The PDK used here is ASAP7 with modified .lib files: the timing, capacitance and power values were changed, while the .lef, .gds and wire RC files are unchanged. All results below are for the modified .lib, and differ from what the original PDK gives.

--- config.mk ---
export PLATFORM = asap7
export DESIGN_NAME = tx_fifo_ctrl
export DESIGN_NICKNAME = d
export VERILOG_FILES = /design/src/rtl/tx_fifo_ctrl_pkg.sv /design/src/rtl/tx_fifo_ptr.sv /design/src/rtl/tx_fifo_ctrl.sv
export SDC_FILE = /design/constraint.sdc
export NUM_CORES = 1
export LEC_CHECK = 0
export BUFFER_PORTS_ARGS = -buffer_cell BUFx2_ASAP7_75t_R
export CAP_MARGIN = 5
export CORE_ASPECT_RATIO = 0.6
export CORE_MARGIN = 0.75
export CORE_UTILIZATION = 49
export CORNER = TC
export DETAILED_ROUTE_END_ITERATION = 8
export HOLD_SLACK_MARGIN = 3.0
export PLACE_DENSITY = 0.78
export SETUP_SLACK_MARGIN = 15.0
export SYNTH_ARGS = -nofsm -noshare
export SYNTH_HDL_FRONTEND = slang
export SYNTH_HIERARCHICAL = 1
export SYNTH_MINIMUM_KEEP_SIZE = 0
export SYNTH_SLANG_ARGS = --single-unit
export TC_NLDM_LIB_FILES = /design/modified/asap7sc7p5t_AO_RVT_TT_nldm_211120.lib /design/modified/asap7sc7p5t_INVBUF_RVT_TT_nldm_220122.lib /design/modified/asap7sc7p5t_OA_RVT_TT_nldm_211120.lib /design/modified/asap7sc7p5t_SIMPLE_RVT_TT_nldm_211120.lib /design/modified/asap7sc7p5t_SEQ_RVT_TT_nldm_220123.lib
export TNS_END_PERCENT = 10
--- constraint.sdc ---
# times in ps, capacitances in fF
create_clock -name i_clk -period 590 [get_ports i_clk]
set_input_delay 29.5 -clock i_clk [delete_from_list [all_inputs] [get_ports i_clk]]
set_output_delay 29.5 -clock i_clk [all_outputs]
set_load 0.5 [all_outputs]
--- src/rtl/tx_fifo_ctrl_pkg.sv ---
// Shared defaults and types for the TX FIFO controller and its wrapper.
package tx_fifo_ctrl_pkg;

  localparam int DEF_RAM_DEPTH  = 1024;
  localparam int DEF_DATA_WIDTH = 8;
  localparam int DEF_ADDR_WIDTH = 10;
  localparam int DEF_AF_THRESH  = 1020;

  typedef enum logic {
    OUT_EMPTY = 1'b0,
    OUT_HOLD  = 1'b1
  } out_state_e;

endpackage

--- src/rtl/tx_fifo_ptr.sv ---
// RAM pointer that wraps at DEPTH-1 (depth need not be a power of two).
module tx_fifo_ptr #(
  parameter int DEPTH = 1024,
  parameter int AW    = 10
) (
  input  logic          i_clk,
  input  logic          i_rst_n,
  input  logic          i_clear,
  input  logic          i_inc,
  output logic [AW-1:0] o_ptr
);

  logic [AW-1:0] ptr_reg;

  always_ff @(posedge i_clk) begin
    if (!i_rst_n || i_clear) begin
      ptr_reg <= '0;
    end else if (i_inc) begin
      ptr_reg <= (ptr_reg == AW'(DEPTH - 1)) ? '0 : ptr_reg + 1'b1;
    end
  end

  assign o_ptr = ptr_reg;

endmodule

--- src/rtl/tx_fifo_ctrl.sv ---
// TX FIFO controller: sequences an external dp_ram and registers read data
// into a valid/ready output stage.
module tx_fifo_ctrl
  import tx_fifo_ctrl_pkg::*;
#(
  parameter int RAM_DEPTH  = DEF_RAM_DEPTH,
  parameter int DATA_WIDTH = DEF_DATA_WIDTH,
  parameter int ADDR_WIDTH = DEF_ADDR_WIDTH,
  parameter int AF_THRESH  = DEF_AF_THRESH
) (
  input  logic                  i_clk,
  input  logic                  i_rst_n,
  input  logic                  i_flush,
  input  logic                  i_s_valid,
  output logic                  o_s_ready,
  input  logic [DATA_WIDTH-1:0] i_s_data,
  output logic                  o_m_valid,
  input  logic                  i_m_ready,
  output logic [DATA_WIDTH-1:0] o_m_data,
  output logic [ADDR_WIDTH-1:0] o_ram_waddr,
  output logic                  o_ram_wen,
  output logic [DATA_WIDTH-1:0] o_ram_wdata,
  output logic [ADDR_WIDTH-1:0] o_ram_raddr,
  output logic                  o_ram_ren,
  input  logic [DATA_WIDTH-1:0] i_ram_rdata,
  output logic [ADDR_WIDTH:0]   o_level,
  output logic                  o_empty,
  output logic                  o_full,
  output logic                  o_almost_full
);

  localparam int CNT_W = ADDR_WIDTH + 1;

  out_state_e            state_reg, state_next;
  logic [CNT_W-1:0]      ram_cnt_reg, ram_cnt_next;
  logic [DATA_WIDTH-1:0] m_data_reg;
  logic                  wr, load;

  // Ready looks only at the registered count, so a same-cycle load never
  // opens a slot for a write while full.
  assign o_s_ready = (ram_cnt_reg < CNT_W'(RAM_DEPTH)) && !i_flush;
  assign wr        = i_rst_n && i_s_valid && o_s_ready;
  assign load      = i_rst_n && ((state_reg == OUT_EMPTY) || i_m_ready)
                     && (ram_cnt_reg != '0) && !i_flush;

  always_comb begin
    state_next   = state_reg;
    ram_cnt_next = ram_cnt_reg;
    case (state_reg)
      OUT_EMPTY: if (load) state_next = OUT_HOLD;
      OUT_HOLD:  if (i_m_ready && !load) state_next = OUT_EMPTY;
      default:   state_next = OUT_EMPTY;
    endcase
    if (wr && !load) begin
      ram_cnt_next = ram_cnt_reg + 1'b1;
    end else if (load && !wr) begin
      ram_cnt_next = ram_cnt_reg - 1'b1;
    end
  end

  always_ff @(posedge i_clk) begin
    if (!i_rst_n) begin
      state_reg   <= OUT_EMPTY;
      ram_cnt_reg <= '0;
      m_data_reg  <= '0;
    end else if (i_flush) begin
      // Flush keeps the last output word; only valid is dropped.
      state_reg   <= OUT_EMPTY;
      ram_cnt_reg <= '0;
    end else begin
      state_reg   <= state_next;
      ram_cnt_reg <= ram_cnt_next;
      if (load) m_data_reg <= i_ram_rdata;
    end
  end

  tx_fifo_ptr #(.DEPTH(RAM_DEPTH), .AW(ADDR_WIDTH)) u_wptr (
    .i_clk   (i_clk),
    .i_rst_n (i_rst_n),
    .i_clear (i_flush),
    .i_inc   (wr),
    .o_ptr   (o_ram_waddr)
  );

  tx_fifo_ptr #(.DEPTH(RAM_DEPTH), .AW(ADDR_WIDTH)) u_rptr (
    .i_clk   (i_clk),
    .i_rst_n (i_rst_n),
    .i_clear (i_flush),
    .i_inc   (load),
    .o_ptr   (o_ram_raddr)
  );

  assign o_ram_wen     = wr;
  assign o_ram_wdata   = i_s_data;
  assign o_ram_ren     = load;
  assign o_m_valid     = (state_reg == OUT_HOLD);
  assign o_m_data      = m_data_reg;
  assign o_level       = ram_cnt_reg + CNT_W'(o_m_valid);
  assign o_empty       = (o_level == '0);
  assign o_full        = (ram_cnt_reg == CNT_W'(RAM_DEPTH));
  assign o_almost_full = (o_level >= CNT_W'(AF_THRESH));

endmodule

--- asap7_excerpts/config.mk ---
# Some lines of asap7/config.mk
# A value set with ?= is a default, which the design's own settings replace.
export DONT_USE_CELLS          = *x1p*_ASAP7* *xp*_ASAP7*
export DONT_USE_CELLS          += SDF* ICG*
export IO_PLACER_H             ?= M4
export IO_PLACER_V             ?= M5
export MIN_ROUTING_LAYER       ?= M2
export MIN_CLK_ROUTING_LAYER   ?= M4
export MAX_ROUTING_LAYER       ?= M7
--- asap7_excerpts/tech.lef ---
# Some lines of asap7/lef/asap7_tech_1x_201209.lef
LAYER M1
  TYPE ROUTING ;
  DIRECTION VERTICAL ;
  PITCH 0.036 ;
  WIDTH 0.018 ;
END M1
LAYER M2
  TYPE ROUTING ;
  DIRECTION HORIZONTAL ;
  WIDTH 0.018 ;
  PITCH 0.045 0.036 ;
END M2
LAYER M3
  TYPE ROUTING ;
  DIRECTION VERTICAL ;
  PITCH 0.036 ;
  WIDTH 0.018 ;
END M3
LAYER M4
  TYPE ROUTING ;
  DIRECTION HORIZONTAL ;
  PITCH 0.048 ;
  WIDTH 0.024 ;
END M4
LAYER M5
  TYPE ROUTING ;
  DIRECTION VERTICAL ;
  PITCH 0.048 ;
  WIDTH 0.024 ;
END M5
LAYER M6
  TYPE ROUTING ;
  DIRECTION HORIZONTAL ;
  PITCH 0.064 ;
  WIDTH 0.032 ;
END M6
LAYER M7
  TYPE ROUTING ;
  DIRECTION VERTICAL ;
  PITCH 0.064 ;
  WIDTH 0.032 ;
  TYPE ROUTING ;
  DIRECTION VERTICAL ;
END M7
# Some lines of asap7/lef/asap7sc7p5t_28_R_1x_220121a.lef
SITE asap7sc7p5t
  CLASS CORE ;
  SIZE 0.054 BY 0.270 ;
END asap7sc7p5t
--- asap7_excerpts/setRC.tcl ---
# Some lines of asap7/setRC.tcl
# Resistance in kohm and capacitance in fF, per um of wire. Final timing uses extracted values instead.
set_layer_rc -layer M2 -resistance 4.62311E-02 -capacitance 1.84542E-01
set_layer_rc -layer M3 -resistance 3.63251E-02 -capacitance 1.53955E-01
set_layer_rc -layer M4 -resistance 2.03083E-02 -capacitance 1.89434E-01
set_layer_rc -layer M5 -resistance 1.93005E-02 -capacitance 1.71593E-01
set_layer_rc -layer M6 -resistance 1.18619E-02 -capacitance 1.76146E-01
set_layer_rc -layer M7 -resistance 1.25311E-02 -capacitance 1.47030E-01
set_wire_rc -signal -resistance 3.23151E-02 -capacitance 1.73323E-01
set_wire_rc -clock -resistance 5.13971E-02 -capacitance 1.44549E-01
--- asap7_excerpts/modified/cells.lib ---
/* Modified .lib (not the original ASAP7 values) */
/* Excerpt of the modified library that the flow read. It holds, for a selection of cell families,
   the type with the most instances after synthesis of run 1. Some cells of the worst setup path
   after synthesis of run 1 are included. Delay tables are given for some arcs of that path, cut to
   the rows and columns near its slews and loads. Of an arc's conditions, only those that set its
   delay on the path are kept. The other tables are samples, cut to their first index points. All
   files have the units and conditions of the first. Everything else is left out. */
/* /design/modified/asap7sc7p5t_AO_RVT_TT_nldm_211120.lib (modified) */
library (asap7sc7p5t_AO_RVT_TT_nldm_211120) {
  delay_model : table_lookup;
  capacitive_load_unit (1,ff);
  leakage_power_unit : "1pW";
  time_unit : "1ps";
  voltage_unit : "1V";
  nom_voltage : 0.7;
  lu_table_template (delay_template_7x7_x1) {
    variable_1 : input_net_transition;
    variable_2 : total_output_net_capacitance;
  }
  cell (AO21x1_ASAP7_75t_R) {
    area : 0.08748;
    leakage_power () {
      value : 201.413;
    }
    pin (Y) {
      direction : output;
      function : "(A1 * A2) + (B)";
    }
    pin (A1) {
      direction : input;
      capacitance : 0.700592;
      rise_capacitance : 0.700592;
      fall_capacitance : 0.689824;
    }
    pin (A2) {
      direction : input;
      capacitance : 0.718225;
      rise_capacitance : 0.718225;
      fall_capacitance : 0.717709;
    }
    pin (B) {
      direction : input;
      capacitance : 0.719129;
      rise_capacitance : 0.711283;
      fall_capacitance : 0.719129;
    }
  }
  cell (AO22x1_ASAP7_75t_R) {
    area : 0.13122;
    pin (Y) {
      direction : output;
      function : "(A1 * A2) + (B1 * B2)";
      timing () {
        related_pin : "A2";
        timing_sense : positive_unate;
        timing_type : combinational;
        when : "(A1 * !B1 * B2)";
        cell_rise (delay_template_7x7_x1) {
          index_1 ("160, 320");
          index_2 ("1.44, 2.88");
          values ( \
            "89.341, 100.284", \
            "112.336, 124.009" \
          );
        }
      }
    }
    pin (A1) {
      direction : input;
      capacitance : 0.47034;
      rise_capacitance : 0.47034;
      fall_capacitance : 0.469647;
    }
    pin (A2) {
      direction : input;
      capacitance : 0.514806;
      rise_capacitance : 0.509366;
      fall_capacitance : 0.514806;
    }
    pin (B1) {
      direction : input;
      capacitance : 0.500134;
      rise_capacitance : 0.500134;
      fall_capacitance : 0.493402;
    }
    pin (B2) {
      direction : input;
      capacitance : 0.533537;
      rise_capacitance : 0.533537;
      fall_capacitance : 0.533281;
    }
  }
}
/* /design/modified/asap7sc7p5t_INVBUF_RVT_TT_nldm_220122.lib (modified) */
library (asap7sc7p5t_INVBUF_RVT_TT_nldm_211120) {
  lu_table_template (delay_template_7x7_x1) {
    variable_1 : input_net_transition;
    variable_2 : total_output_net_capacitance;
  }
  power_lut_template (power_template_7x7_x1) {
    variable_1 : input_transition_time;
    variable_2 : total_output_net_capacitance;
  }
  cell (BUFx2_ASAP7_75t_R) {
    area : 0.0729;
    leakage_power () {
      value : 158.254;
    }
    pin (Y) {
      direction : output;
      function : "A";
    }
    pin (A) {
      direction : input;
      capacitance : 0.667849;
      rise_capacitance : 0.667849;
      fall_capacitance : 0.667787;
    }
  }
  cell (BUFx6f_ASAP7_75t_R) {
    area : 0.1458;
    pin (Y) {
      direction : output;
      function : "A";
      timing () {
        related_pin : "A";
        timing_sense : positive_unate;
        timing_type : combinational;
        cell_rise (delay_template_7x7_x1) {
          index_1 ("20, 40, 80");
          index_2 ("5.76, 11.52");
          values ( \
            "27.0013, 32.1752", \
            "33.1727, 38.4034", \
            "41.607, 46.9288" \
          );
        }
      }
    }
    pin (A) {
      direction : input;
      capacitance : 1.50359;
      rise_capacitance : 1.50211;
      fall_capacitance : 1.50359;
    }
  }
  cell (INVx1_ASAP7_75t_R) {
    area : 0.04374;
    leakage_power () {
      value : 55.2515;
    }
    pin (Y) {
      direction : output;
      function : "!A";
      internal_power () {
        related_pin : "A";
        rise_power (power_template_7x7_x1) {
          index_1 ("5, 10, 20");
          index_2 ("0.72, 1.44");
          values ( \
            "0.142244, 0.145966", \
            "0.135997, 0.139508", \
            "0.133807, 0.136027" \
          );
        }
      }
    }
    pin (A) {
      direction : input;
      capacitance : 0.737714;
      rise_capacitance : 0.737714;
      fall_capacitance : 0.73738;
    }
  }
  cell (INVx3_ASAP7_75t_R) {
    area : 0.0729;
    pin (Y) {
      direction : output;
      function : "!A";
      timing () {
        related_pin : "A";
        timing_sense : negative_unate;
        timing_type : combinational;
        cell_fall (delay_template_7x7_x1) {
          index_1 ("10, 20, 40, 80");
          index_2 ("1.44, 2.88, 5.76");
          values ( \
            "7.33091, 9.51402, 13.0913", \
            "9.56012, 12.5261, 17.0661", \
            "12.4278, 16.5552, 22.7887", \
            "16.0483, 21.8023, 30.4732" \
          );
        }
      }
    }
    pin (A) {
      direction : input;
      capacitance : 2.10256;
      rise_capacitance : 2.10123;
      fall_capacitance : 2.10256;
    }
  }
}
/* /design/modified/asap7sc7p5t_OA_RVT_TT_nldm_211120.lib (modified) */
library (asap7sc7p5t_OA_RVT_TT_nldm_211120) {
  lu_table_template (delay_template_7x7_x1) {
    variable_1 : input_net_transition;
    variable_2 : total_output_net_capacitance;
  }
  cell (OA211x2_ASAP7_75t_R) {
    area : 0.11664;
    leakage_power () {
      value : 272.527;
    }
    pin (Y) {
      direction : output;
      function : "(A1 * B * C) + (A2 * B * C)";
      timing () {
        related_pin : "A1";
        timing_sense : positive_unate;
        timing_type : combinational;
        cell_rise (delay_template_7x7_x1) {
          index_1 ("5, 10");
          index_2 ("1.44, 2.88");
          values ( \
            "27.6122, 32.0065", \
            "29.0911, 33.4909" \
          );
        }
      }
    }
    pin (A1) {
      direction : input;
      capacitance : 0.575949;
      rise_capacitance : 0.570085;
      fall_capacitance : 0.575949;
    }
    pin (A2) {
      direction : input;
      capacitance : 0.609951;
      rise_capacitance : 0.609648;
      fall_capacitance : 0.609951;
    }
    pin (B) {
      direction : input;
      capacitance : 0.464698;
      rise_capacitance : 0.464698;
      fall_capacitance : 0.457308;
    }
    pin (C) {
      direction : input;
      capacitance : 0.477256;
      rise_capacitance : 0.477256;
      fall_capacitance : 0.46711;
    }
  }
}
/* /design/modified/asap7sc7p5t_SIMPLE_RVT_TT_nldm_211120.lib (modified) */
library (asap7sc7p5t_SIMPLE_RVT_TT_nldm_211120) {
  lu_table_template (delay_template_7x7_x1) {
    variable_1 : input_net_transition;
    variable_2 : total_output_net_capacitance;
  }
  power_lut_template (power_template_7x7_x1) {
    variable_1 : input_transition_time;
    variable_2 : total_output_net_capacitance;
  }
  cell (AND3x1_ASAP7_75t_R) {
    area : 0.08748;
    leakage_power () {
      value : 176.33;
    }
    pin (Y) {
      direction : output;
      function : "(A * B * C)";
    }
    pin (A) {
      direction : input;
      capacitance : 0.695911;
      rise_capacitance : 0.69514;
      fall_capacitance : 0.695911;
    }
    pin (B) {
      direction : input;
      capacitance : 0.652558;
      rise_capacitance : 0.652558;
      fall_capacitance : 0.638499;
    }
    pin (C) {
      direction : input;
      capacitance : 0.651702;
      rise_capacitance : 0.651702;
      fall_capacitance : 0.636347;
    }
  }
  cell (AND4x2_ASAP7_75t_R) {
    area : 0.11664;
    pin (Y) {
      direction : output;
      function : "(A * B * C * D)";
      timing () {
        related_pin : "D";
        timing_sense : positive_unate;
        timing_type : combinational;
        cell_rise (delay_template_7x7_x1) {
          index_1 ("20, 40");
          index_2 ("2.88, 5.76, 11.52");
          values ( \
            "65.1056, 76.6872, 96.3543", \
            "69.2557, 80.8309, 100.492" \
          );
        }
      }
    }
    pin (A) {
      direction : input;
      capacitance : 0.70104;
      rise_capacitance : 0.699898;
      fall_capacitance : 0.70104;
    }
    pin (B) {
      direction : input;
      capacitance : 0.650363;
      rise_capacitance : 0.650363;
      fall_capacitance : 0.637462;
    }
    pin (C) {
      direction : input;
      capacitance : 0.647446;
      rise_capacitance : 0.647446;
      fall_capacitance : 0.632992;
    }
    pin (D) {
      direction : input;
      capacitance : 0.667663;
      rise_capacitance : 0.667663;
      fall_capacitance : 0.652691;
    }
  }
  cell (FAx1_ASAP7_75t_R) {
    area : 0.20412;
    leakage_power () {
      value : 184.604;
    }
    pin (CON) {
      direction : output;
      function : "(!A * !B) + (!A * !CI) + (!B * !CI)";
      timing () {
        related_pin : "CI";
        timing_sense : negative_unate;
        timing_type : combinational;
        when : "(!A * B)";
        cell_rise (delay_template_7x7_x1) {
          index_1 ("10, 20");
          index_2 ("2.88, 5.76");
          values ( \
            "70.5123, 113.672", \
            "76.3517, 119.435" \
          );
        }
      }
    }
    pin (SN) {
      direction : output;
      function : "(A * B * !CI) + (A * !B * CI) + (!A * B * CI) + (!A * !B * !CI)";
    }
    pin (A) {
      direction : input;
      capacitance : 1.84523;
      rise_capacitance : 1.84152;
      fall_capacitance : 1.84523;
    }
    pin (B) {
      direction : input;
      capacitance : 2.01668;
      rise_capacitance : 2.01582;
      fall_capacitance : 2.01668;
    }
    pin (CI) {
      direction : input;
      capacitance : 1.5094;
      rise_capacitance : 1.50722;
      fall_capacitance : 1.5094;
    }
  }
  cell (NAND2x1_ASAP7_75t_R) {
    area : 0.08748;
    leakage_power () {
      value : 129.554;
    }
    pin (Y) {
      direction : output;
      function : "(!A) + (!B)";
      timing () {
        related_pin : "B";
        timing_sense : negative_unate;
        timing_type : combinational;
        cell_rise (delay_template_7x7_x1) {
          index_1 ("10, 20, 40");
          index_2 ("0.72, 1.44");
          values ( \
            "17.4786, 22.65", \
            "22.8904, 28.8614", \
            "30.5745, 38.7212" \
          );
        }
      }
    }
    pin (A) {
      direction : input;
      capacitance : 1.16842;
      rise_capacitance : 1.16842;
      fall_capacitance : 1.12569;
    }
    pin (B) {
      direction : input;
      capacitance : 1.16859;
      rise_capacitance : 1.16683;
      fall_capacitance : 1.16859;
    }
  }
  cell (NOR2x1_ASAP7_75t_R) {
    area : 0.08748;
    leakage_power () {
      value : 87.8072;
    }
    pin (Y) {
      direction : output;
      function : "(!A * !B)";
      timing () {
        related_pin : "A";
        timing_sense : negative_unate;
        timing_type : combinational;
        cell_rise (delay_template_7x7_x1) {
          index_1 ("5, 10");
          index_2 ("0.72, 1.44, 2.88");
          values ( \
            "9.97086, 12.985, 18.923", \
            "11.5862, 14.6242, 20.593" \
          );
        }
      }
    }
    pin (A) {
      direction : input;
      capacitance : 1.34182;
      rise_capacitance : 1.29142;
      fall_capacitance : 1.34182;
    }
    pin (B) {
      direction : input;
      capacitance : 1.36302;
      rise_capacitance : 1.36302;
      fall_capacitance : 1.35971;
    }
  }
  cell (OR2x2_ASAP7_75t_R) {
    area : 0.08748;
    leakage_power () {
      value : 271.837;
    }
    pin (Y) {
      direction : output;
      function : "(A) + (B)";
    }
    pin (A) {
      direction : input;
      capacitance : 0.496583;
      rise_capacitance : 0.485549;
      fall_capacitance : 0.496583;
    }
    pin (B) {
      direction : input;
      capacitance : 0.510349;
      rise_capacitance : 0.510349;
      fall_capacitance : 0.509168;
    }
  }
  cell (OR4x1_ASAP7_75t_R) {
    area : 0.10206;
    pin (Y) {
      direction : output;
      function : "(A) + (B) + (C) + (D)";
      timing () {
        related_pin : "D";
        timing_sense : positive_unate;
        timing_type : combinational;
        cell_fall (delay_template_7x7_x1) {
          index_1 ("40, 80, 160");
          index_2 ("0.72, 1.44");
          values ( \
            "55.4199, 60.6666", \
            "61.7371, 67.1477", \
            "70.6845, 76.4144" \
          );
        }
      }
    }
    pin (A) {
      direction : input;
      capacitance : 0.584252;
      rise_capacitance : 0.584252;
      fall_capacitance : 0.580648;
    }
    pin (B) {
      direction : input;
      capacitance : 0.540818;
      rise_capacitance : 0.530253;
      fall_capacitance : 0.540818;
    }
    pin (C) {
      direction : input;
      capacitance : 0.536821;
      rise_capacitance : 0.526288;
      fall_capacitance : 0.536821;
    }
    pin (D) {
      direction : input;
      capacitance : 0.555887;
      rise_capacitance : 0.543696;
      fall_capacitance : 0.555887;
    }
  }
  cell (XNOR2x2_ASAP7_75t_R) {
    area : 0.16038;
    leakage_power () {
      value : 435.228;
    }
    pin (Y) {
      direction : output;
      function : "(A * B) + (!A * !B)";
      timing () {
        related_pin : "A";
        timing_sense : positive_unate;
        timing_type : combinational;
        when : "B";
        cell_rise (delay_template_7x7_x1) {
          index_1 ("5, 10");
          index_2 ("1.44, 2.88");
          values ( \
            "29.0473, 33.9495", \
            "30.5789, 35.4804" \
          );
        }
      }
      internal_power () {
        related_pin : "B";
        when : "!A";
        rise_power (power_template_7x7_x1) {
          index_1 ("5, 10, 20");
          index_2 ("1.44, 2.88, 5.76");
          values ( \
            "0.577835, 0.587084, 0.596173", \
            "0.573164, 0.582029, 0.590785", \
            "0.566284, 0.57515, 0.584403" \
          );
        }
      }
    }
    pin (A) {
      direction : input;
      capacitance : 0.982382;
      rise_capacitance : 0.978077;
      fall_capacitance : 0.982382;
    }
    pin (B) {
      direction : input;
      capacitance : 0.949751;
      rise_capacitance : 0.949751;
      fall_capacitance : 0.844128;
    }
  }
}
/* /design/modified/asap7sc7p5t_SEQ_RVT_TT_nldm_220123.lib (modified) */
library (asap7sc7p5t_SEQ_RVT_TT_nldm_220123) {
  lu_table_template (delay_template_7x7) {
    variable_1 : input_net_transition;
    variable_2 : total_output_net_capacitance;
  }
  power_lut_template (passive_power_template_7x1) {
    variable_1 : input_transition_time;
  }
  cell (DFFHQNx1_ASAP7_75t_R) {
    area : 0.2916;
    leakage_power () {
      value : 213.655;
    }
    pin (QN) {
      direction : output;
      function : "IQN";
      timing () {
        related_pin : "CLK";
        timing_sense : non_unate;
        timing_type : rising_edge;
        cell_rise (delay_template_7x7) {
          index_1 ("5, 10");
          index_2 ("0.72, 1.44");
          values ( \
            "61.889, 68.3212", \
            "64.1669, 70.6064" \
          );
        }
      }
    }
    pin (CLK) {
      direction : input;
      capacitance : 0.693115;
      rise_capacitance : 0.692722;
      fall_capacitance : 0.693115;
      internal_power () {
        when : "(!D * !QN)";
        fall_power (passive_power_template_7x1) {
          index_1 ("5, 10");
          values ( \
            "0.711558, 0.707302" \
          );
        }
      }
    }
    pin (D) {
      direction : input;
      capacitance : 0.81588;
      rise_capacitance : 0.81588;
      fall_capacitance : 0.811331;
    }
    ff (IQN,IQNN) {
      clocked_on : "CLK";
      next_state : "!D";
    }
  }
}
Results with the modified .lib:
# ---- After elaboration in Yosys (flattened, before gate mapping)
# Index checks and enable logic that the tools add are counted.
dict set report op_classes {
  n_addsub 5
  magnitude_cmp 2
  shift 0
  bitwise_logic 3
  eq_ne 3
  reduce_logical 20
  mux 7
  n_div 0
  n_mul 0
}
# operator count
set ops {}
lappend ops {{two-way mux 11 bit} 2}
lappend ops {{adder 10 x 1 -> 10 bit, second input constant} 2}
lappend ops {{equality test 10 bit, second input constant} 2}
lappend ops {{two-way mux 10 bit} 2}
lappend ops {{adder 11 x 1 -> 11 bit} 1}
lappend ops {{adder 11 x 1 -> 11 bit, second input constant} 1}
lappend ops {{equality test 11 bit, second input constant} 1}
lappend ops {{greater-or-equal comparator 11 x 10 -> 1 bit, second input constant} 1}
lappend ops {{logical NOT 11 bit} 1}
lappend ops {{< comparator 11 bit, second input constant} 1}
lappend ops {{nonzero test 11 bit} 1}
lappend ops {{subtractor 11 x 1 -> 11 bit, second input constant} 1}
lappend ops {{logical AND 1 bit} 9}
lappend ops {{logical NOT 1 bit} 4}
lappend ops {{NOT 1 bit} 3}
lappend ops {{logical OR 1 bit} 2}
lappend ops {{two-way mux 1 bit} 2}
lappend ops {{case mux 1 bit (2 select lines)} 1}
lappend ops {{AND reduction 2 bit} 1}
lappend ops {{nonzero test 2 bit} 1}
lappend ops {{OR reduction 2 bit} 1}
dict set report totals {
  latch_bits 0
  ramBits 0
  word_cells 45
  reg_bits 40
  input_bits 21
  romBits 0
  n_memories 0
  output_inout_bits 54
}

# ---- Logic depth before layout (Yosys ltp)
# Gate-level depths: netlist of run 1.
dict set report depth {
  word_depth 9
  ltp_mapped 13
  depth_no_buf 11
}

# ---- By module
# Netlist of run 1, hierarchy kept.
# mod n_inst area_each_um2 seq_area_each_um2 cells_per_inst
set modules_own_cells {}
lappend modules_own_cells {tx_fifo_ctrl 1 25.413 5.832 220}
lappend modules_own_cells {tx_fifo_ptr 2 6.969 2.916 56}

# ---- Worst setup path before layout of run 1
# Ideal clock, no wire load.
dict set report synth_timing {
  kind {register to register}
  start {reg ram_cnt_reg[5]}
  end {reg ram_cnt_reg[8]}
  setup_ps 24.6
  synth_period_minus_slack_ps 670.5
  n_path_buf 2
  slack_ps -80.5
  t_required_ps 565.4
  stages_incl_launch_ff 12
  arrival_time_ps 646.0
  path_cell_list {DFFHQNx1 BUFx4f AND4x2 AO32x1 BUFx6f AND2x4 INVx3 FAx1 AO22x1 AOI211x1 OR4x1 NAND2x1}
}
dict set report synth_via {
  elab_chain_cells 6
  elab_cells_between_ends 15
  cone_classes {add/sub: 2; order compare: 1; mux: 2; reduce/logical: 10}
}
# element line
set synth_rtl {}
lappend synth_rtl {{from (decl)} tx_fifo_ctrl.sv:35} ;# logic [CNT_W-1:0] ram_cnt_reg, ram_cnt_next;
lappend synth_rtl {{from (signal assigned)} tx_fifo_ctrl.sv:72} ;# ram_cnt_reg <= ram_cnt_next;
lappend synth_rtl {{< comparator 11 bit or nonzero test 11 bit (tied branches)} {tx_fifo_ctrl.sv:41, tx_fifo_ctrl.sv:44}}
lappend synth_rtl {{logical AND 1 bit (on tied branches)} {tx_fifo_ctrl.sv:41, tx_fifo_ctrl.sv:44}}
lappend synth_rtl {{logical AND 1 bit (on tied branches)} {tx_fifo_ctrl.sv:42, tx_fifo_ctrl.sv:44}}
lappend synth_rtl {{logical NOT 1 bit (on tied branches)} {tx_fifo_ctrl.sv:56, tx_fifo_ctrl.sv:54}}
lappend synth_rtl {{logical AND 1 bit (on tied branches)} {tx_fifo_ctrl.sv:56, tx_fifo_ctrl.sv:54}}
lappend synth_rtl {{nonzero test 2 bit (no source line) or two-way mux 11 bit (tied branches)} --}
# Several ways; a longest one is shown, not always the timed one. The select of a mux whose other input is x is not followed.
# A chain may end at the register's enable or synchronous reset.

# ---- Worst setup path in the final report of run 1
dict set report layout_timing {
  start {reg state_reg (netlist: o_m_valid)}
  end {out o_almost_full}
}
dict set report layout_via {
  elab_chain_cells 2
}
# element line
set layout_rtl {}
lappend layout_rtl {{from (decl)} tx_fifo_ctrl.sv:34} ;# out_state_e state_reg, state_next;
lappend layout_rtl {{from (signal assigned)} tx_fifo_ctrl.sv:71} ;# state_reg <= state_next;
lappend layout_rtl {{adder 11 x 1 -> 11 bit} tx_fifo_ctrl.sv:98} ;# assign o_level = ram_cnt_reg + CNT_W'(o_m_valid);
lappend layout_rtl {{greater-or-equal comparator 11 x 10 -> 1 bit} tx_fifo_ctrl.sv:101} ;# assign o_almost_full = (o_level >= CNT_W'(AF_THRESH));
lappend layout_rtl {{to (decl)} tx_fifo_ctrl.sv:29} ;# output logic o_almost_full
# Every way passes these cells.

# ---- Cells and area after synthesis of run 1, for the excerpt's cell types
# cell count total_area_um2
set synth_cells_by_type {}
lappend synth_cells_by_type {INVx1 51 2.231}
lappend synth_cells_by_type {DFFHQNx1 40 11.664}
lappend synth_cells_by_type {AND3x1 24 2.100}
lappend synth_cells_by_type {BUFx2 20 1.458}
lappend synth_cells_by_type {OA211x2 17 1.983}
lappend synth_cells_by_type {XNOR2x2 16 2.566}
lappend synth_cells_by_type {NAND2x1 16 1.400}
lappend synth_cells_by_type {OR2x2 13 1.137}
lappend synth_cells_by_type {OR4x1 12 1.225}
lappend synth_cells_by_type {NOR2x1 7 0.612}
lappend synth_cells_by_type {AO21x1 6 0.525}
lappend synth_cells_by_type {BUFx6f 4 0.583}
lappend synth_cells_by_type {AO22x1 2 0.262}
lappend synth_cells_by_type {FAx1 1 0.204}
lappend synth_cells_by_type {AND4x2 1 0.117}
lappend synth_cells_by_type {INVx3 1 0.073}
lappend synth_cells_by_type {{other types (20)} 101 11.212}
lappend synth_cells_by_type {{all cells} 332 39.351}

# ---- Slew, load and delay along the worst setup path after synthesis of run 1
# Ideal clock, no wire load.
dict set report synth_path_start {
  kind {register to register}
  launch_clk_at_ps 0.0
}
# cell arc edges in_slew_ps fanout load_fF cell_delay_ps t_out_ps
set synth_arcs {}
lappend synth_arcs {DFFHQNx1 {CLK to QN} {rise to rise} 0.0 1 1.26 64.4 64.4}
lappend synth_arcs {BUFx4f {A to Y} {rise to rise} 30.4 10 7.23 35.4 99.8}
lappend synth_arcs {AND4x2 {D to Y} {rise to rise} 24.7 5 4.07 70.9 170.6}
lappend synth_arcs {AO32x1 {A2 to Y} {rise to rise} 43.5 2 2.01 61.9 232.5}
lappend synth_arcs {BUFx6f {A to Y} {rise to rise} 41.2 10 7.23 34.8 267.3}
lappend synth_arcs {AND2x4 {B to Y} {rise to rise} 19.3 4 3.88 36.8 304.2}
lappend synth_arcs {INVx3 {A to Y} {rise to fall} 21.9 4 3.18 13.4 317.5}
lappend synth_arcs {FAx1 {CI to CON} {fall to rise} 14.3 6 4.27 93.8 411.4}
lappend synth_arcs {AO22x1 {A2 to Y} {rise to rise} 179.3 2 1.72 94.2 505.6}
lappend synth_arcs {AOI211x1 {A2 to Y} {rise to fall} 40.7 2 1.68 53.0 558.6}
lappend synth_arcs {OR4x1 {D to Y} {fall to fall} 62.2 1 1.17 62.3 620.8}
lappend synth_arcs {NAND2x1 {B to Y} {fall to rise} 23.7 1 0.82 25.1 646.0}
dict set report synth_path_end {
  arrival_time_ps 646.0
  t_required_ps 565.4
  slack_ps -80.5
}

Results with the modified .lib:
==> results.cfg, run 1 <==
[run_status]
status = complete, no violations

[cts]
ctsHoldBuffers = 0
clk_latency_ps = 76
clk_path_buf_depth = 2
cts_root_buf = BUFx4
htreeDepth = 2
cts_tree = done
cts_sinks = 40
clk_pin_slew_worst_paths_ps = 39
cts_made_buffers = 5

[critical_path]
endpoint = o_almost_full
end_kind = output port
startpoint = o_m_valid
rr_worst_depth = 9
critical_path.max_fanout = 4
critical_path_class = reg2out
r2r_end = ram_cnt_reg[8]
ff2ff_setup_slack_ps = 15
arrival_ps = 552
reg2reg_from = ram_cnt_reg[2]
critPathLaunchType = flip-flop
required_ps = 561

[die]
core-area_um2 = 78.0
fp.dieW_um = 13.1
io_pins = 75
core.rowCount = 25
initial_core_util_pct = 50.4
die_h_um = 8.44
die-area_um2 = 110

[sta]
timing_hold_violations_final = 0
maxSlewHeadroom_pct = 65.4
rsz0062_at_grt = yes
slew_violations = 0
worst_slack_ps = 8.04
setup_viol = 0
post-route-period-util_pct = 98.6
fmax_ghz = 1.72
fin_crit_ps = 582
worst_pin_slew_ps = 111
finalSetupTns_ps = 0
skew_ps = 5.39

[global_routing]
grtUsageTotal_pct = 9.81
overflow = 0
grt_pass1_vias = 2927
grt_start_max_net_pins = 24
grt_pass1_wl_um = 1350

[worst_hold_path]
hold_start = i_ram_rdata[6]
min_path_type = in2reg

[pwr]
p_comb_share_pct = 35.8
power_density_nw_per_um2 = 5770
p_sw_uw = 89.4
power_frac_seq_pct = 41.2
netSwitchingFraction_pct = 33.5
pwr-share-clk_pct = 23.0
worst_ir_drop_vdd_mv = 1.44
p_int_uw = 178
p_leak_nw = 69.5

[synthesis]
ys_seq_area_share_pct = 29.6
synth_top_area_share_pct = 29.6
synthDistinctLibCells = 36
syn-num-nets = 354
yosysTopAreaCell = DFFHQNx1
avgSynthCellArea_um2 = 0.119
synthTopCellsByArea = DFFHQNx1, XNOR2x2, INVx1, AND3x1, OA211x2
synth_warnings = 34
synth_commonest_cells = INVx1, DFFHQNx1, AND3x1, AND2x2, BUFx2
synth_cells = 332
async_flop_share_pct = 0
yosys_register_bits = 40
yosysMostFrequentCell = INVx1
synth_area_um2 = 39.4
synth_top_flop_cell = DFFHQNx1

[final_layout]
final_cells = 452
fin_util_pct = 59.3
syn_to_final_growth_pct = 17.6
drive_above_1_share_pct = 47.3
diodes = 0
num-nets-final = 423
nFillCells = 412
fin_area_um2 = 46.3
largest_reg_flops = 11

[detailed_routing]
drtPass1Iterations = 4
avgRoutedWirePerCell_um = 1.85
drc_errors = 0
vias_per_cell = 7.07
ant_nets = 0
route.vias.total = 3196
drtIter0Drc = 104
totalWireLength_um = 835

[placed_design]
gp_congestion = 0.596
pre_cts_ws_ps = 29.8
detailed_place_hpwl_um = 642
dpl-instance-area_um2 = 44.6
place_inst = 435
portBuffers = 58

[flow_run]
max_cap_violations = 0
final cells by class:
cell class                      instances  area (um2)  area share, %
Clock inverter                          3       0.262          0.567
Tap cell                               50        1.46           3.15
Multi-Input combinational cell        213        23.0           49.7
Sequential cell                        40        11.7           25.2
Clock buffer                            5       0.510           1.10
Timing Repair Buffer                   89        7.06           15.2
Inverter                               52        2.30           4.98
how the worst min path moves through the flow:
stage / endpoint / slack (ps) / depth (start not counted)
2_1_floorplan: o_m_valid / 63 / 2
4_1_cts: o_m_data[6] / 8 / 3
3_5_place_dp: o_ram_wdata[0] / 59 / 0
3_3_place_gp: o_ram_wdata[0] / 59 / 0
5_1_grt: o_m_data[2] / 6 / 3
6_report: o_m_data[6] / 9 / 3
worst max-delay path: stages, from the launching register on:
cell and delay, ps:
DFFHQNx1 82, BUFx3 36, OR5x1 67, OR3x2 57, OR4x1 67, BUFx3 34
NOR2x1 12, XNOR2x2 54, AO21x1 42, BUFx2 25
per-layer routing:
metal,GRT usage (%),part of all wire (%),wire length [um]
M7,0,0,0
M6,0,0,0
M5,2.44,2.8,23
M4,5.00,15,127
M3,16.6,41,346
M2,23.9,40,336
timing repair:
item / in CTS / in global routing
setup buffers: 7 / 2
endpoints found under the hold margin: 0 / 0
resized for setup: 2 / 0
pin swaps: 5 / 5
setup endpoints to repair: 2 / 4
gates cloned: 0 / 0
through the flow:
step	hold WS, ps	power [mW]
floorplan	63.3	0.191
global placement	59.0	0.208
detailed placement	59.0	0.209
CTS	7.83	0.267
global route	5.62	0.275
finish	9.09	0.267
cells in the final DEF, fill, tap and decap left out:
cell type,count
AOI211x1,5
OR5x1,7
BUFx6f,2
AND4x2,1
BUFx2,58
XNOR2x2,16
AND5x1,4
OR2x2,13
INVx3,3
NOR2x1,7
AO221x1,1
OA211x2,17
AND2x4,1
OA21x2,13
OAI21x1,7
AO22x1,2
AO32x1,1
NAND2x1,16
AND3x1,24
BUFx4,5
AND2x2,22
AND4x1,6
OR3x1,11
AO21x1,6
INVx1,51
DFFHQNx1,40
INVx6,1
NAND3x1,4
BUFx3,29
NOR3x1,1
FAx1,1
AO21x2,4
OAI22x1,1
OR4x1,12
OR3x2,1
AOI21x1,5
XOR2x2,4
logic make-up (layout without fill, tap and decap cells):
kind of cell,after synthesis,count (layout),synth area share (%)
buffers and inverters,79,149,11.9
and+or+nand+nor,130,130,31.6
adders and majority gates,1,1,0.519
DFF,40,40,29.6
AOI/OAI and AO/OA,62,62,18.3
xor gates and xnor gates,20,20,8.15
power groups by stage:
stage / Sequential [mW] / Clock [mW] / Combinational, mW
2_1_floorplan: 0.115 / 0 / 0.0755
3_3_place_gp: 0.115 / 0 / 0.0928
3_5_place_dp: 0.115 / 0 / 0.0937
4_1_cts: 0.110 / 0.0619 / 0.0948
5_1_grt: 0.110 / 0.0646 / 0.100
6_report: 0.110 / 0.0615 / 0.0956
Power figures use the tool's default switching activity.
==> run 2, diff against run 1 <==
CORE_UTILIZATION = 59   (was 49)
PLACE_DENSITY = 0.87   (was 0.78)
clock period = 720 ps   (was 590 ps; I/O delays follow)
Results with the modified .lib:
==> run 2 against run 1 <==
Effect of this change:
- global-route usage increased by 0.21 points
- die area fell by 15%
- design area fell by 4.2%
- worst hold slack improved by 2.0 ps
- flip-flop and latch count stayed put
- routed wire length fell by 8.3%
- setup slack improved by 29 ps
==> results.cfg, run 2 (same netlist as run 1, synthesis figures left out) <==
[pwr]
p_leak_nw = 65.0
power_uw = 204
worst_ir_drop_vdd_mv = 2.68
power_density_nw_per_um2 = 4610

[sta]
skew_ps = 8.52
timing_hold_violations_final = 0
finalSetupTns_ps = 0
rsz0062_at_grt = no
setup_viol = 0
worst_pin_slew_ps = 205
fmax_ghz = 1.46
worst_slack_ps = 37.0
maxSlewHeadroom_pct = 36.0
slew_violations = 0
fin_crit_ps = 683
post-route-period-util_pct = 94.9
hold_ws_ps = 11.1

[placed_design]
dpl-instance-area_um2 = 43.8
detailed_place_hpwl_um = 597
pre_cts_ws_ps = 55.6
gp_congestion = 0.616
portBuffers = 58

[cts]
htreeDepth = 2
clk_latency_ps = 76
cts_root_buf = BUFx2
ctsResizeCount = 0
cts_tree = done
cts_sinks = 40
post_cts.repair.setup_buffers = 0
cts_made_buffers = 5
clk_path_buf_depth = 2
ctsHoldBuffers = 0
clk_pin_slew_worst_paths_ps = 62

[critical_path]
arrival_ps = 743
end_kind = flip-flop
critical_path_class = reg2reg
critPathMaxStageDelay_ps = 121
crit_chain = AND2x2 -> AO32x1 -> AND2x4 -> INVx3 -> FAx1 -> AO22x1 -> AOI211x1 -> OR4x1 -> NAND2x1
required_ps = 780
critPathLaunchType = flip-flop
crit_family = compound AO/OA/AOI/OAI gates
critical_path.max_fanout = 9
crit_buf_inv = 1
crit_slowest_cell = DFFHQNx1

[detailed_routing]
avgRoutedWirePerCell_um = 1.78
route.vias.total = 3123
vias_per_cell = 7.25
drtPass1Iterations = 4
drc_errors = 0
totalWireLength_um = 766
drtIter0Drc = 48
ant_nets = 0

[global_routing]
grtUsageTotal_pct = 10.0
grt_pass1_vias = 2788
grt_start_max_net_pins = 24
overflow = 0
grt_pass1_wl_um = 1250

[run_status]
status = complete, no violations

[die]
fp.dieW_um = 12.0
io_pins = 75
die-area_um2 = 94.2
core.rowCount = 23
die_h_um = 7.83
core-area_um2 = 65.4
initial_core_util_pct = 60.2

[final_layout]
multi_input_area_um2 = 23.0
nFillCells = 330
drive_above_1_share_pct = 44.9
layout_commonest_cell = BUFx2
diodes = 0
fin_area_um2 = 44.4
num-nets-final = 406
syn_to_final_growth_pct = 12.7
final_cell_mix = BUFx2, INVx1, DFFHQNx1, AND3x1, AND2x2
largest_reg_flops = 11
seq_area_um2 = 11.7

[flow_run]
max_cap_violations = 0

[worst_hold_path]
min_path_type = in2reg
## run 2: changes by cell type in the layout (fill, tap and decap cells not counted)
cell / change
BUFx4: -5
INVx3: -2
BUFx6f: -2
BUFx3: -15
BUFx2: +5
INVx6: -1
INVx4: +1
INVx2: +2
## run 2: metrics by stage
step / cells / util, %
after detailed placement: 423 / 67.0
final: 431 / 67.8
after CTS: 431 / 67.8
after global placement: 423 / 67.0
after global routing: 431 / 67.8
after floorplan: 332 / -
## run 2: metal layers
metal,GRT usage [%],wire [um],vias up
M1,-,-,1221
M2,24.6,302,1598
M3,18.1,332,246
M4,3.83,104,58
M5,2.11,28,0
M6,0,0,0
M7,0,0,-
## run 2: cell type report
cell class | instances | area share [%]
clock buffer | 5 | 0.822
clock inverter | 3 | 0.460
inverter | 52 | 5.19
multi-input combinational | 213 | 51.9
sequential | 40 | 26.3
tap | 46 | 3.02
timing repair buffer | 72 | 12.3
## run 2: where the power goes
group          leakage (nW)  switching [mW]  internal (mW)  total [mW]
registers              8.18         0.00216         0.0886      0.0907
logic                  56.2          0.0384         0.0353      0.0738
clock network         0.617          0.0290         0.0108      0.0398
total                  65.0          0.0696          0.135       0.204
## run 2: path summary, 6_finish.rpt
check | end | depth (start not counted) | startpoint | slack, ps
min | o_m_data[2] | 3 | i_ram_rdata[2] | 11
max reg2reg | ram_cnt_reg[8] | 9 | ram_cnt_reg[8] | 37
max | ram_cnt_reg[8] | 9 | ram_cnt_reg[8] | 37
min reg2reg | o_m_data[0] | 2 | o_m_data[0] | 94
## run 2: worst min-delay path: stages
cell and delay (ps):
BUFx2 18, OR2x2 28, OA211x2 35
==> run 3, diff against run 2 <==
--- a/config.mk
+++ b/config.mk
@@ -13,4 +13,5 @@
 export CORNER = TC
 export DETAILED_ROUTE_END_ITERATION = 8
+export GPL_ROUTABILITY_DRIVEN = 0
 export HOLD_SLACK_MARGIN = 3.0
 export PLACE_DENSITY = 0.87
==> constraint.sdc (replaced) <==
# times in ps, capacitances in fF
create_clock -name i_clk -period 720 [get_ports i_clk]
set_input_delay 72 -clock i_clk [delete_from_list [all_inputs] [get_ports i_clk]]
set_output_delay 72 -clock i_clk [all_outputs]
set_load 0.5 [all_outputs]
Results with the modified .lib:
==> run 3 against run 2 <==
Effect of this change:
- cell count is 0.70% higher
- global-route usage rose by 0.53 points
- clock-buffer cell count increased by 2
- largest power group unchanged
- non-clock buffer count grew 3
- die area unchanged
- largest cell class unchanged
- clock power increased by 6.8%
- maximum frequency is 2.3% higher
- power increased by 1.6%
- routed wire length increased by 3.7%
==> results.cfg, run 3 (same netlist as run 1, synthesis figures left out) <==
[placed_design]
detailed_place_hpwl_um = 603
place_inst = 423
pre_cts_ws_ps = 63.8
portBuffers = 58

[critical_path]
arrival_ps = 595
reg2reg_from = ram_cnt_reg[5]
critPathLaunchType = flip-flop
required_ps = 648
end_kind = output port
rr_worst_depth = 10
critical_path_class = reg2out
startpoint = ram_cnt_reg[2]
critical_path.max_fanout = 11

[sta]
rsz0062_at_grt = no
skew_ps = 7.61
maxSlewHeadroom_pct = 64.8
timing_hold_violations_final = 0
finalSetupTns_ps = 0
setup_viol = 0
worst_slack_ps = 52.6
fmax_ghz = 1.50
fin_crit_ps = 667
post-route-period-util_pct = 92.7
worst_pin_slew_ps = 113
hold_ws_ps = 51.4
slew_violations = 0

[global_routing]
grt_pass1_wl_um = 1300
grt_pass1_vias = 2860
overflow = 0
grtUsageTotal_pct = 10.6
grt_start_max_net_pins = 24

[detailed_routing]
drc_errors = 0
ant_nets = 0
wirelength_m2_um = 311
route.vias.total = 3228
avgRoutedWirePerCell_um = 1.83
drtPass1Iterations = 3
wl_m3_um = 352
routed-wl-m4_um = 104
vias_per_cell = 7.44
drtIter0Drc = 82
totalWireLength_um = 794

[cts]
clk_path_buf_depth = 2
cts_made_buffers = 5
htreeDepth = 2
ctsHoldBuffers = 0
clk_latency_ps = 74
ctsResizeCount = 0
cts_root_buf = BUFx2
cts_tree = done
clk_pin_slew_worst_paths_ps = 56
cts_sinks = 40

[final_layout]
nFillCells = 358
diodes = 0
drive_above_1_share_pct = 45.4
multi_input_area_um2 = 23.0
num-nets-final = 409
layout_commonest_cell = BUFx2
final_cells = 434
seq_area_um2 = 11.7
syn_to_final_growth_pct = 13.5
largest_reg_flops = 11
final_cell_mix = BUFx2, INVx1, DFFHQNx1, AND3x1, AND2x2

[die]
core-area_um2 = 65.4
die_h_um = 7.83
die-area_um2 = 94.2
initial_core_util_pct = 60.2
io_pins = 75
fp.dieW_um = 12.0
core.rowCount = 23

[run_status]
status = complete, no violations

[worst_hold_path]
min_path_cells = 3
min_path_type = in2reg
hold_start = i_ram_rdata[1]

[pwr]
power_density_nw_per_um2 = 4650
worst_ir_drop_vdd_mv = 2.95
p_leak_nw = 65.8

[flow_run]
max_cap_violations = 0
==> run 3: area by class of cell <==
type | count | area share, %
multi-input cells | 213 | 51.5
flip-flops and latches | 40 | 26.1
repair buffers | 75 | 12.8
inverters | 52 | 5.16
well taps | 46 | 3.00
clock buffers | 7 | 1.27
clock inverters | 1 | 0.131
==> run 3: repair_timing <==
action | CTS | global route
endpoints found under the hold margin | 0 | 0
setup buffers | 0 | 3
endpoints found under the setup margin | 0 | 1
==> run 3: worst paths after layout <==
path	end	slack, ps
max reg2reg	ram_cnt_reg[8]	108
max	o_empty	53
min reg2reg	o_m_data[1]	94
min	o_m_data[1]	51
==> run 3: worst max-delay path: stages, from the launching register on <==
cell and delay, ps:
DFFHQNx1 85, BUFx3 45, OR5x1 83, OR3x2 69, OR4x1 73, XOR2x2 47, OR5x1 56, AOI211x1 30
BUFx2 31
==> run 3: routing by layer <==
layer	GRT usage (%)	part of all wire (%)
M5	2.11	3.1
M4	4.08	13
M2	25.8	39
M6	0	0
M3	19.1	44
M7	0	0
==> run 3: report_power, final <==
group	total [mW]	switching (mW)	leakage [nW]	internal, mW
clock	0.0425	0.0270	0.728	0.0155
sequential	0.0908	0.00233	8.18	0.0885
combinational	0.0742	0.0382	56.9	0.0360
==> run 3: through the flow <==
step | instance area (um2) | util [%] | power (mW)
after floorplan | 39.4 | - | 0.156
after detailed placement | 43.8 | 67.0 | 0.167
after CTS | 44.4 | 67.9 | 0.206
final | 44.7 | 68.3 | 0.208
after global routing | 44.7 | 68.3 | 0.214
after global placement | 43.8 | 67.0 | 0.167
